[config.mk]
export PLATFORM = asap7
export DESIGN_NAME = i2s_tx_serializer
export DESIGN_NICKNAME = d
export VERILOG_FILES = /design/src/rtl/i2s_tx_serializer.sv
export SDC_FILE = /design/constraint.sdc
export NUM_CORES = 1
export LEC_CHECK = 0
export CAP_MARGIN = 40
export CORE_MARGIN = 1
export CORE_UTILIZATION = 60
export CORNER = BC
export DETAILED_ROUTE_END_ITERATION = 8
export DONT_BUFFER_PORTS = 1
export HOLD_SLACK_MARGIN = 8.0
export PLACE_DENSITY = 0.8
export SLEW_MARGIN = 10
export SYNTH_ARGS = -nofsm -noshare
export SYNTH_HDL_FRONTEND = slang
export SYNTH_SLANG_ARGS = --single-unit
[constraint.sdc]
# times in ps, capacitances in fF
create_clock -name sample_clock -period 340 [get_ports sample_clock]
set_clock_uncertainty 20 [all_clocks]
set_input_delay 17 -clock sample_clock [delete_from_list [all_inputs] [get_ports sample_clock]]
set_output_delay 17 -clock sample_clock [all_outputs]
set_load 2 [all_outputs]
[src/rtl/i2s_tx_serializer.sv]
// I2S transmitter: small sample FIFO feeding a 64-bit-per-frame serializer.
// Each frame sends one sample duplicated into the left and right slots, MSB first.
module i2s_tx_serializer #(
   parameter int WD_IN      = 24,
   parameter int BCLK_DIV   = 4,
   parameter int FIFO_DEPTH = 4
) (
   input  logic                          sample_clock,
   input  logic                          reset,
   input  logic [WD_IN-1:0]              input_sample,
   input  logic                          in_valid,
   output logic                          in_ready,
   output logic                          bclk,
   output logic                          lrclk,
   output logic                          sdata,
   output logic                          underrun,
   output logic [$clog2(FIFO_DEPTH):0]   fifo_level
);

   localparam int AW = $clog2(FIFO_DEPTH);
   localparam int LW = AW + 1;
   localparam int DW = (BCLK_DIV > 2) ? $clog2(BCLK_DIV) : 1;
   localparam int IW = $clog2(WD_IN);
   localparam logic [DW-1:0] DIV_MAX = DW'(BCLK_DIV - 1);
   localparam logic [LW-1:0] LVL_FULL = LW'(FIFO_DEPTH);

   logic [DW-1:0]              div_cnt_q, div_cnt_d;
   logic                       bclk_q, bclk_d;
   logic [5:0]                 bit_cnt_q, bit_cnt_d;
   logic                       lrclk_q, lrclk_d;
   logic                       sdata_q, sdata_d;
   logic                       underrun_q, underrun_d;
   logic signed [WD_IN-1:0]    shadow_q, shadow_d;
   logic signed [WD_IN-1:0]    mem_q [FIFO_DEPTH];
   logic [AW-1:0]              wr_ptr_q, wr_ptr_d;
   logic [AW-1:0]              rd_ptr_q, rd_ptr_d;
   logic [LW-1:0]              level_q, level_d;

   logic fall;
   logic frame_start;
   logic push;
   logic pop;
   logic fifo_empty;

   // Slot bit p (1..WD_IN) carries word[WD_IN-p]; slot 0 and the tail pad are zero.
   function automatic logic slot_bit(input logic signed [WD_IN-1:0] word,
                                     input logic [4:0] p);
      int pos;
      logic [IW-1:0] idx;
      pos = int'(p);
      slot_bit = 1'b0;
      idx = '0;
      if (pos >= 1 && pos <= WD_IN) begin
         idx = IW'(WD_IN - pos);
         slot_bit = word[idx];
      end
   endfunction

   assign fifo_empty  = (level_q == '0);
   assign in_ready    = (level_q != LVL_FULL);
   assign push        = in_valid && in_ready;
   assign fall        = (div_cnt_q == DIV_MAX) && bclk_q;
   assign frame_start = fall && (bit_cnt_q == 6'd63);
   // A same-cycle push never feeds the pop: emptiness is judged on the old level.
   assign pop         = frame_start && !fifo_empty;

   always_comb begin
      div_cnt_d  = div_cnt_q + DW'(1);
      bclk_d     = bclk_q;
      bit_cnt_d  = bit_cnt_q;
      lrclk_d    = lrclk_q;
      sdata_d    = sdata_q;
      underrun_d = 1'b0;
      shadow_d   = shadow_q;
      wr_ptr_d   = wr_ptr_q;
      rd_ptr_d   = rd_ptr_q;
      level_d    = level_q;

      if (div_cnt_q == DIV_MAX) begin
         div_cnt_d = '0;
         bclk_d    = ~bclk_q;
      end

      if (fall) begin
         bit_cnt_d = bit_cnt_q + 6'd1;
         lrclk_d   = bit_cnt_d[5];
         sdata_d   = slot_bit(shadow_q, bit_cnt_d[4:0]);
      end

      if (frame_start) begin
         if (fifo_empty) begin
            shadow_d   = '0;
            underrun_d = 1'b1;
         end else begin
            shadow_d = mem_q[rd_ptr_q];
         end
      end

      if (push) wr_ptr_d = wr_ptr_q + AW'(1);
      if (pop)  rd_ptr_d = rd_ptr_q + AW'(1);

      case ({push, pop})
         2'b10:   level_d = level_q + LW'(1);
         2'b01:   level_d = level_q - LW'(1);
         default: level_d = level_q;
      endcase
   end

   always_ff @(posedge sample_clock) begin
      if (reset) begin
         div_cnt_q  <= '0;
         bclk_q     <= 1'b0;
         bit_cnt_q  <= 6'd63;
         lrclk_q    <= 1'b0;
         sdata_q    <= 1'b0;
         underrun_q <= 1'b0;
         shadow_q   <= '0;
         wr_ptr_q   <= '0;
         rd_ptr_q   <= '0;
         level_q    <= '0;
      end else begin
         div_cnt_q  <= div_cnt_d;
         bclk_q     <= bclk_d;
         bit_cnt_q  <= bit_cnt_d;
         lrclk_q    <= lrclk_d;
         sdata_q    <= sdata_d;
         underrun_q <= underrun_d;
         shadow_q   <= shadow_d;
         wr_ptr_q   <= wr_ptr_d;
         rd_ptr_q   <= rd_ptr_d;
         level_q    <= level_d;
      end
   end

   // Storage needs no reset: occupancy is tracked by the pointers and level.
   always_ff @(posedge sample_clock) begin
      if (push) mem_q[wr_ptr_q] <= input_sample;
   end

   assign bclk       = bclk_q;
   assign lrclk      = lrclk_q;
   assign sdata      = sdata_q;
   assign underrun   = underrun_q;
   assign fifo_level = level_q;

endmodule

==> run summary, run 1 <==
Status - finished clean
Yosys top cell area share - 44.1%
Top post-synthesis cells by area - DFFHQNx1 (44%), NOR2x1 (11%), AO21x1 (9.4%), OA211x2 (6.9%), NAND2x1 (6.8%)
Max clock buf depth - 2
Number of global-route vias before repair - 6298
Number of buffers added on ports - 0
Slew @ Worst Pin - 150 ps
Commonest cells in the netlist - DFFHQNx1 (141), NOR2x1 (119), AO21x1 (100), NAND2x1 (73), INVx1 (70)
CTS tree - done
Synth Flop Type - DFFHQNx1
Post-CTS Setup Inserts - 0
Cell Pwr Density - 20500 nW/µm²
# nets final - 937
Seq/Total Area, Yosys - 44.1%
Flop-to-flop setup slack - 74 ps
Syn avg cell area - 0.128 µm²
Worst endpoint required time - 376 ps
WL M3 - 969 µm
VDD IR max - 5220 µV
Clk sink count - 141
Largest net degree at the start of global routing - 61
Synth Instances - 727
Max_cap viols - 0
Final Hold Fails - 0
Ys async rst share - 0%
Relative slew slack - 53.2%
ANT cells - 0
Startpoint types - flip-flop
Max-slew violations - 0
Register bit total from synthesis - 141
Setup WS pre-CTS - 101 ps
Post-CTS Resized - 0
Initial DRC count - 164
Routed Antenna Nets - 0
Gr usage total - 10.3%
Final setup viols - 0
Die area - 209 µm²
M4 WL - 114 µm
Final wirelength - 1770 µm
Num ports - 35
Kind of critical path - reg -> reg
Syn. warnings - 1
WL per Instance - 1.74 µm
Std-Cell Rows - 45
Unrepaired setup endpoints after global routing - false
Core Region - 151 µm²
FMAX - 3.75 GHz
Router iterations before antenna repair - 4
Wl on M2 - 630 µm
Drt drc - 0
Post-route setup slack - 73.6 ps
Synth unique cells - 30
Clock transition at path regs - 12 ps
Synthesized area - 93.3 µm²
Crit end category - flip-flop
Area leader, netlist - DFFHQNx1
Clk root buf - BUFx4
Total grt overflow - 0
HPWL Detailed - 922 µm
CTS buffer count - 17
Area growth syn-to-layout - 22.8%
Final GP Congestion - 0.531
Clock latency on the worst-skew pair - 61 ps
Post-synth net total - 754
Worst EP arrival - 303 ps
Vias - 6762
Initial core utilization - 61.8%
Die Width - 14.5 µm
Leakage - 72.4 nW
Hold WC Path Type - in -> reg
Sum Neg Setup Slack - 0 ps
Vias/cell - 6.68
First-pass GRT wire length - 2850 µm
Share of layout cells above drive strength 1 - 42.5%
# H-tree levels - 4
Minimum clock period - 266 ps
Period utilization - 78.3%
Hold-fix buffers, CTS - 163
Most numerous cell in the Yosys netlist - DFFHQNx1
Die Height - 14.5 µm
Critical path peak fanout - 49
[routing by layer]
| metal | vias to the layer above | part of all wire (%) | global-route usage [%] |
|---|---|---|---|
| M4 | 47 | 6.5 | 2.55 |
| M2 | 3665 | 36 | 21.2 |
| M7 | - | 0 | 0 |
| M6 | 0 | 0 | 0 |
| M1 | 2754 | - | - |
| M5 | 0 | 2.9 | 3.22 |
| M3 | 296 | 55 | 22.9 |
[cells in the final DEF (no fill, tap or decap), types with 3 or more instances in the layout]
| cell type | instances |
|---|---|
| BUFx2 | 208 |
| DFFHQNx1 | 140 |
| NOR2x1 | 119 |
| AO21x1 | 100 |
| NAND2x1 | 73 |
| INVx1 | 70 |
| OA211x2 | 55 |
| OA21x2 | 51 |
| BUFx10 | 16 |
| AND2x2 | 14 |
| AND3x1 | 7 |
| OR3x1 | 7 |
| XNOR2x2 | 6 |
| OAI21x1 | 6 |
| BUFx3 | 6 |
| BUFx6f | 5 |
| AO33x2 | 4 |
| BUFx12 | 4 |
| BUFx4f | 4 |
| BUFx24 | 4 |
| OR2x2 | 3 |
| AOI21x1 | 3 |
[worst paths after layout]
kind	cells after the start	from	end
setup reg to reg	7	fifo_level[1]	mem_q[3][6]
setup / recovery	7	fifo_level[1]	mem_q[3][6]
hold / removal	8	in_valid	wr_ptr_q[1]
hold reg to reg	2	bclk	bclk
[worst max-delay path: stages (launching register included)]
cell	delay [ps]
DFFHQNx1	60
NAND2x2	19
OA21x2	23
AND3x1	21
BUFx6f	20
NOR2x1	18
AO21x1	19
BUFx2	14
[per-stage QoR]
step	util [%]	instances	hold slack, ps	area [µm²]	total power [mW]
after floorplan	-	727	0.579	93.3	1.38
after global placement	61.4	774	-6.81	92.7	1.40
after detailed placement	61.4	774	-7.06	92.7	1.41
after CTS	73.8	969	-63.8	111	2.30
after global routing	75.9	1013	9.26	115	2.40
final	75.9	1013	12.0	115	2.34
[power breakdown]
| part | leakage, nW | switching (mW) | total, mW | internal (mW) |
|---|---|---|---|---|
| Sequential | 21.9 | 0.126 | 1.02 | 0.892 |
| Combinational | 44.1 | 0.197 | 0.521 | 0.323 |
| Clock | 6.47 | 0.256 | 0.803 | 0.547 |
| Total | 72.4 | 0.579 | 2.34 | 1.76 |
[cell families (layout without fill, tap and decap cells)]
kind of cell | Yosys count | after routing | synth area share [%]
flip-flops | 141 | 141 | 44.1
AO/OA/AOI/OAI | 222 | 222 | 24.3
buffers and inverters | 124 | 320 | 8.13
XOR/XNOR | 8 | 8 | 1.38
AND/OR/NAND/NOR | 232 | 232 | 22.1
[flip-flops by register name, summed over array words and instances, names as in the netlist, named ones only]
| register | cells |
|---|---|
| mem_q | 96 |
| bclk | 1 |
| bit_cnt_q | 6 |
| underrun | 1 |
| fifo_level | 3 |
| wr_ptr_q | 2 |
| rd_ptr_q | 2 |
| lrclk | 1 |
| div_cnt_q | 2 |
| shadow_q | 24 |
| sdata | 1 |
[cell type report]
cell class / count / area, µm²
Multi-Input combinational cell: 462 / 44.6
Timing Repair Buffer: 218 / 16.3
Sequential cell: 141 / 41.1
Clock inverter: 2 / 0.175
Inverter: 70 / 3.06
Clock buffer: 30 / 6.59
Fill cell: 606 / 36.4
Tap cell: 90 / 2.62
(Power assumes the default switching activity.)
==> run 2, diff against run 1 <==
--- a/config.mk
+++ b/config.mk
@@ -5,6 +5,7 @@
 export SDC_FILE = /design/constraint.sdc
 export NUM_CORES = 1
 export LEC_CHECK = 0
+export ABC_AREA = 1
 export CAP_MARGIN = 40
 export CORE_MARGIN = 1
 export CORE_UTILIZATION = 60
==> constraint.sdc (replaced) <==
# times in ps, capacitances in fF
create_clock -name sample_clock -period 260 [get_ports sample_clock]
set_clock_uncertainty 20 [all_clocks]
set_input_delay 13 -clock sample_clock [delete_from_list [all_inputs] [get_ports sample_clock]]
set_output_delay 13 -clock sample_clock [all_outputs]
set_load 2 [all_outputs]
==> run 2 against run 1 <==
Compared with the run above:
- non-clock buffer count down 10
- wire length up 3.7%
- count of clock-buffer cells in the layout fell by 7
- synthesized cell count increased by 0.28%
- critical endpoint is now mem_q[2][7]
==> run summary, run 2 <==
Post-CTS Setup Inserts - 0
Gr usage total - 10.6%
Hold WC Path Type - in -> reg
Die area - 218 µm²
Biggest regs - mem_q (96), shadow_q (24), bit_cnt_q (6)
WHS - 9.33 ps
Final setup viols - 0
Top post-synthesis cells by area - DFFHQNx1 (42%), NAND2x1 (19%), OA21x2 (10%), AOI21x1 (6.2%), AO21x1 (3.6%)
# H-tree levels - 4
Std-Cell Rows - 46
Cell Pwr Density - 21300 nW/µm²
Wl on M2 - 671 µm
Area leader, netlist - DFFHQNx1
Fillers - 663
Startpoint types - flip-flop
Worst R2R Start - fifo_level[0]
Worst hold endpoint - mem_q[2][18]
WL M3 - 957 µm
WHS Path Cells - 7
Final Hold Fails - 0
Max clock buf depth - 2
Top reg by flops - mem_q
Slew @ Worst Pin - 141 ps
Die Height - 14.8 µm
Post-synth net total - 756
Initial DRC count - 131
WL per Instance - 1.81 µm
Clock latency on the worst-skew pair - 64 ps
Register area - 41.1 µm²
Placed Area - 98.5 µm²
Seq/Total Area, Yosys - 42.1%
Commonest cells in the netlist - NAND2x1 (208), DFFHQNx1 (141), OA21x2 (99), AOI21x1 (52), AO21x1 (40)
Syn. warnings - 1
Share of layout cells above drive strength 1 - 40.8%
ANT cells - 0
Syn avg cell area - 0.134 µm²
Routed Antenna Nets - 0
CTS buffer count - 17
Cell count of the worst reg-to-reg path - 10
Max-slew violations - 0
Status - finished clean
Final wirelength - 1830 µm
Reg-to-reg endpoint - mem_q[2][7]
Kind of critical path - reg -> reg
Final Instance Count excl. Fillers - 1011
# nets final - 935
Initial core utilization - 62.0%
Ys async rst share - 0%
Core Region - 158 µm²
Most frequent cells in the layout - NAND2x1 (208), BUFx2 (183), DFFHQNx1 (140)
Synth unique cells - 27
Most common cell after layout, fill and taps aside - NAND2x1
Period utilization - 98.4%
Max_cap viols - 0
Flop-to-flop setup slack - 4 ps
Die Width - 14.8 µm
HPWL Detailed - 1090 µm
Clock transition at path regs - 12 ps
Largest net degree at the start of global routing - 44
Synth Instances - 729
Num ports - 35
Vias/cell - 6.82
Register bit total from synthesis - 141
First-pass GRT wire length - 2990 µm
Clk root buf - BUFx4
Minimum clock period - 256 ps
Area of the multi-input gates - 50.8 µm²
Relative slew slack - 56.0%
Placed cells - 798
Post-route setup slack - 4.23 ps
Setup WS pre-CTS - 23.7 ps
Area growth syn-to-layout - 19.7%
Router iterations before antenna repair - 3
Critical path peak fanout - 22
FMAX - 3.91 GHz
Worst EP arrival - 288 ps
Drt drc - 0
Final Cell Area - 117 µm²
Crit end category - flip-flop
VDD IR max - 7290 µV
Worst endpoint required time - 293 ps
Max reg flops - 96
Yosys top cell area share - 42.1%
Hold_sp - input_sample[18]
Leakage - 75.8 nW
Synth Flop Type - DFFHQNx1
Total grt overflow - 0
Vias - 6891
Total power - 2.50 mW
Final GP Congestion - 0.546
M4 WL - 160 µm
Number of global-route vias before repair - 6506
Synthesized area - 97.7 µm²
Most numerous cell in the Yosys netlist - NAND2x1
CTS tree - done
Clk sink count - 141
Number of buffers added on ports - 0
==> run 2: cell count changes after synthesis, moves of 24 or more <==
cell / previous run / this run
NAND2x1: 73 / 208
INVx1: 70 / 26
OA21x2: 51 / 99
AO32x1: 0 / 24
OA211x2: 55 / 0
NOR2x1: 119 / 18
AOI21x1: 3 / 52
AO21x1: 100 / 40
==> run 2: metrics by stage <==
| stage | TNS [ps] | util, % |
|---|---|---|
| 6_report | 0 | 74.2 |
| 5_1_grt | -0.464 | 74.2 |
| 4_1_cts | 0 | 73.3 |
| 3_5_place_dp | 0 | 62.5 |
| 3_3_place_gp | 0 | 62.5 |
| 2_1_floorplan | 0 | - |
==> run 2: power breakdown <==
group | switching, mW | total [mW] | internal (mW)
combinational | 0.197 | 0.503 | 0.306
clock | 0.343 | 0.792 | 0.449
sequential | 0.132 | 1.20 | 1.07
total | 0.672 | 2.50 | 1.83
==> run 2: layout make-up <==
type,instances,share of cell area [%]
Multi-Input combinational cell,511,43.4
Sequential cell,141,35.2
Timing Repair Buffer,208,13.9
Clock buffer,23,3.54
Tap cell,92,2.29
Inverter,29,1.13
Clock inverter,7,0.573
==> run 2: kinds of logic after synthesis <==
| logic type | count (synthesis) | share of synthesized area (%) |
|---|---|---|
| AO/OA/AOI/OAI | 225 | 24.3 |
| flip-flops | 141 | 42.1 |
| buffers and inverters | 77 | 5.98 |
| XOR/XNOR | 1 | 0.164 |
| AND/OR/NAND/NOR | 285 | 27.5 |
==> run 2: worst max path at each step <==
| stage | from | end | slack, ps | cells past startpoint |
|---|---|---|---|---|
| after floorplan | fifo_level[0] | mem_q[0][18] | 43 | 8 |
| after global placement | fifo_level[0] | mem_q[2][13] | 27 | 8 |
| after detailed placement | fifo_level[0] | mem_q[2][8] | 24 | 8 |
| after CTS | fifo_level[0] | mem_q[2][7] | 5 | 10 |
| after global routing | fifo_level[0] | mem_q[2][7] | -0.5 | 10 |
| final | fifo_level[0] | mem_q[2][7] | 4 | 10 |
==> run 2: critical path, cell delays in order, from the launching register on <==
cell,delay [ps]
DFFHQNx2,50
AND2x4,23
NAND2x2,13
NAND2x2,6
BUFx2,24
NOR2x2,22
NAND2x2,11
BUFx4f,26
NAND2x1,13
OA21x2,17
BUFx2,13
==> run 2: routing by layer <==
metal | up-vias | GRT usage (%) | part of all wire (%)
M1 | 2779 | - | -
M2 | 3720 | 23.4 | 37
M3 | 351 | 22.5 | 52
M4 | 41 | 3.15 | 8.7
M5 | 0 | 2.34 | 2.2
M6 | 0 | 0 | 0
M7 | - | 0 | 0
==> run 2: repair_timing <==
action / in CTS / in global routing
hold endpoints to repair: 141 / 19
setup endpoints to repair: 0 / 1
hold buffers: 166 / 16
gates resized for setup: 0 / 2
==> run 3, diff against run 2 <==
--- a/config.mk
+++ b/config.mk
@@ -13,7 +13,7 @@
 export DETAILED_ROUTE_END_ITERATION = 8
 export DONT_BUFFER_PORTS = 1
 export HOLD_SLACK_MARGIN = 8.0
-export PLACE_DENSITY = 0.8
+export PLACE_DENSITY = 0.78
 export SLEW_MARGIN = 10
 export SYNTH_ARGS = -nofsm -noshare
 export SYNTH_HDL_FRONTEND = slang
==> run 3 against run 2 <==
Compared with the run above:
- the flow now finishes with violations (setup timing)
- global-route usage is essentially flat
- worst setup slack lost 6.5 ps
- combinational power grew 1%
- core utilization grew 0.77 points
- die area is the same
- register-to-register slack lost 7 ps
- cell area grew 1.0%
- critical path depth shrank 1
- critical endpoint is now mem_q[3][7]
- first-iteration DRC count grew 18%
- hold slack gained 0.72 ps
- largest power group unchanged
- final cell count is the same
- fmax shrank 2.5%
==> run summary, run 3 (same netlist as run 2, synthesis figures left out) <==
Vias - 6879
FMAX - 3.81 GHz
Clk sink count - 141
Die area - 218 µm²
Startpoint types - flip-flop
GR Layer Usage M2 - 23.0%
GR Util M4 - 2.51%
Biggest regs - mem_q (96), shadow_q (24), bit_cnt_q (6)
M4 WL - 145 µm
Crit path cell chain - AND2x4 > NAND2x2 > NAND2x2 > BUFx2 > NOR2x2 > NAND2x2 > BUFx6f > NAND2x1 > OA21x2
VDD IR max - 7730 µV
Worst EP arrival - 295 ps
Util after Layout - 75.0%
# nets final - 933
Die Width - 14.8 µm
Total grt overflow - 0
Most frequent cells in the layout - NAND2x1 (208), BUFx2 (181), DFFHQNx1 (140)
Critical path peak fanout - 39
Top reg by flops - mem_q
Routed Antenna Nets - 0
Num ports - 35
Crit end category - flip-flop
Flop-to-flop setup slack - -2 ps
Status - finished, violations left
Final setup viols - 3
Failing checks - setup timing
HPWL Detailed - 1100 µm
Number of global-route vias before repair - 6611
Slowest stage cell, crit path - DFFHQNx2
Clock transition at path regs - 11 ps
Final wirelength - 1830 µm
WL M3 - 960 µm
Max reg flops - 96
Wl on M2 - 673 µm
WHS Path Cells - 7
Vias/cell - 6.80
Most common cell after layout, fill and taps aside - NAND2x1
Worst endpoint required time - 293 ps
Kind of critical path - reg -> reg
Most used routing layer in global routing - M2
Final Hold Fails - 0
Initial DRC count - 155
WL per Instance - 1.81 µm
Number of buffers added on ports - 0
CTS tree - done
Hold WC Path Type - in -> reg
Initial core utilization - 62.0%
Gr usage total - 10.6%
Minimum clock period - 262 ps
Die Height - 14.8 µm
Share of layout cells above drive strength 1 - 40.8%
CTS buffer count - 17
Crit path top cell by count - NAND2x2
Clock latency on the worst-skew pair - 64 ps
Router iterations before antenna repair - 4
Slew @ Worst Pin - 139 ps
Core Region - 158 µm²
Hold_sp - input_sample[13]
ANT cells - 0
Slowest stage delay, CP - 49 ps
Max-slew violations - 0
Std-Cell Rows - 46
Leakage - 77.3 nW
M3 Use GR - 22.7%
Final GP Congestion - 0.559
Cell Pwr Density - 22400 nW/µm²
# H-tree levels - 4
Relative slew slack - 56.4%
Area growth syn-to-layout - 20.9%
Cell count of the worst reg-to-reg path - 9
Worst R2R Start - fifo_level[0]
Max_cap viols - 0
Total power - 2.65 mW
Max clock buf depth - 2
Drt drc - 0
Reg-to-reg endpoint - mem_q[3][7]
First-pass GRT wire length - 2980 µm
Fillers - 671
Largest net degree at the start of global routing - 44
Clk root buf - BUFx4
Post-route setup slack - -2.32 ps
Period utilization - 101%
Worst hold endpoint - mem_q[2][13]
[run 3: worst max-delay path by stage]
stage	startpoint	end	slack, ps	cells after the start
final	fifo_level[0]	mem_q[3][7]	-2	9
after global routing	fifo_level[0]	mem_q[3][9]	-3	9
after CTS	fifo_level[0]	mem_q[1][23]	3	10
after detailed placement	fifo_level[0]	mem_q[0][22]	22	8
after global placement	fifo_level[0]	mem_q[0][20]	27	8
after floorplan	fifo_level[0]	mem_q[0][18]	43	8
[run 3: worst max-delay path: cells and delay by family (launching register included)]
| family | cells | cell delay [ps] |
|---|---|---|
| simple gates | 6 | 91 |
| flops | 1 | 49 |
| buf+inv | 2 | 43 |
| compound gates | 1 | 18 |
[run 3: where the power goes]
part / switching [mW] / total, mW / internal (mW)
sequential: 0.133 / 1.20 / 1.07
clock: 0.334 / 0.932 / 0.598
combinational: 0.201 / 0.510 / 0.309
total: 0.668 / 2.65 / 1.98
[run 3: layer usage]
| metal | share of wire [%] | up-vias |
|---|---|---|
| M1 | - | 2777 |
| M2 | 37 | 3718 |
| M3 | 53 | 337 |
| M6 | 0 | 0 |
| M5 | 2.5 | 2 |
| M7 | 0 | - |
| M4 | 7.9 | 45 |
[run 3: metrics by stage]
step	std cells	setup slack, ps	area [µm²]	hold slack (ps)	setup TNS [ps]
after floorplan	729	43.0	97.7	-1.43	0
after global placement	794	26.6	98.4	-9.09	0
after detailed placement	795	22.1	98.7	-8.71	0
after CTS	995	3.47	117	-64.0	0
after global routing	1011	-2.64	118	8.01	-7.77
final	1011	-2.32	118	10.0	-4.82
[run 3: cell type report]
type	instances	area, µm²	share of cell area [%]
Multi-Input combinational cell	511	50.8	43.0
Sequential cell	141	41.1	34.8
Timing Repair Buffer	206	16.4	13.9
Clock buffer	28	5.55	4.70
Tap cell	92	2.68	2.27
Inverter	29	1.33	1.12
Clock inverter	4	0.365	0.308
[run 3: what timing repair did]
item,in CTS,in global routing
gates resized for setup,0,2
setup buffers,0,3
hold endpoints to repair,141,11
endpoints found under the setup margin,0,2
hold buffers,168,13
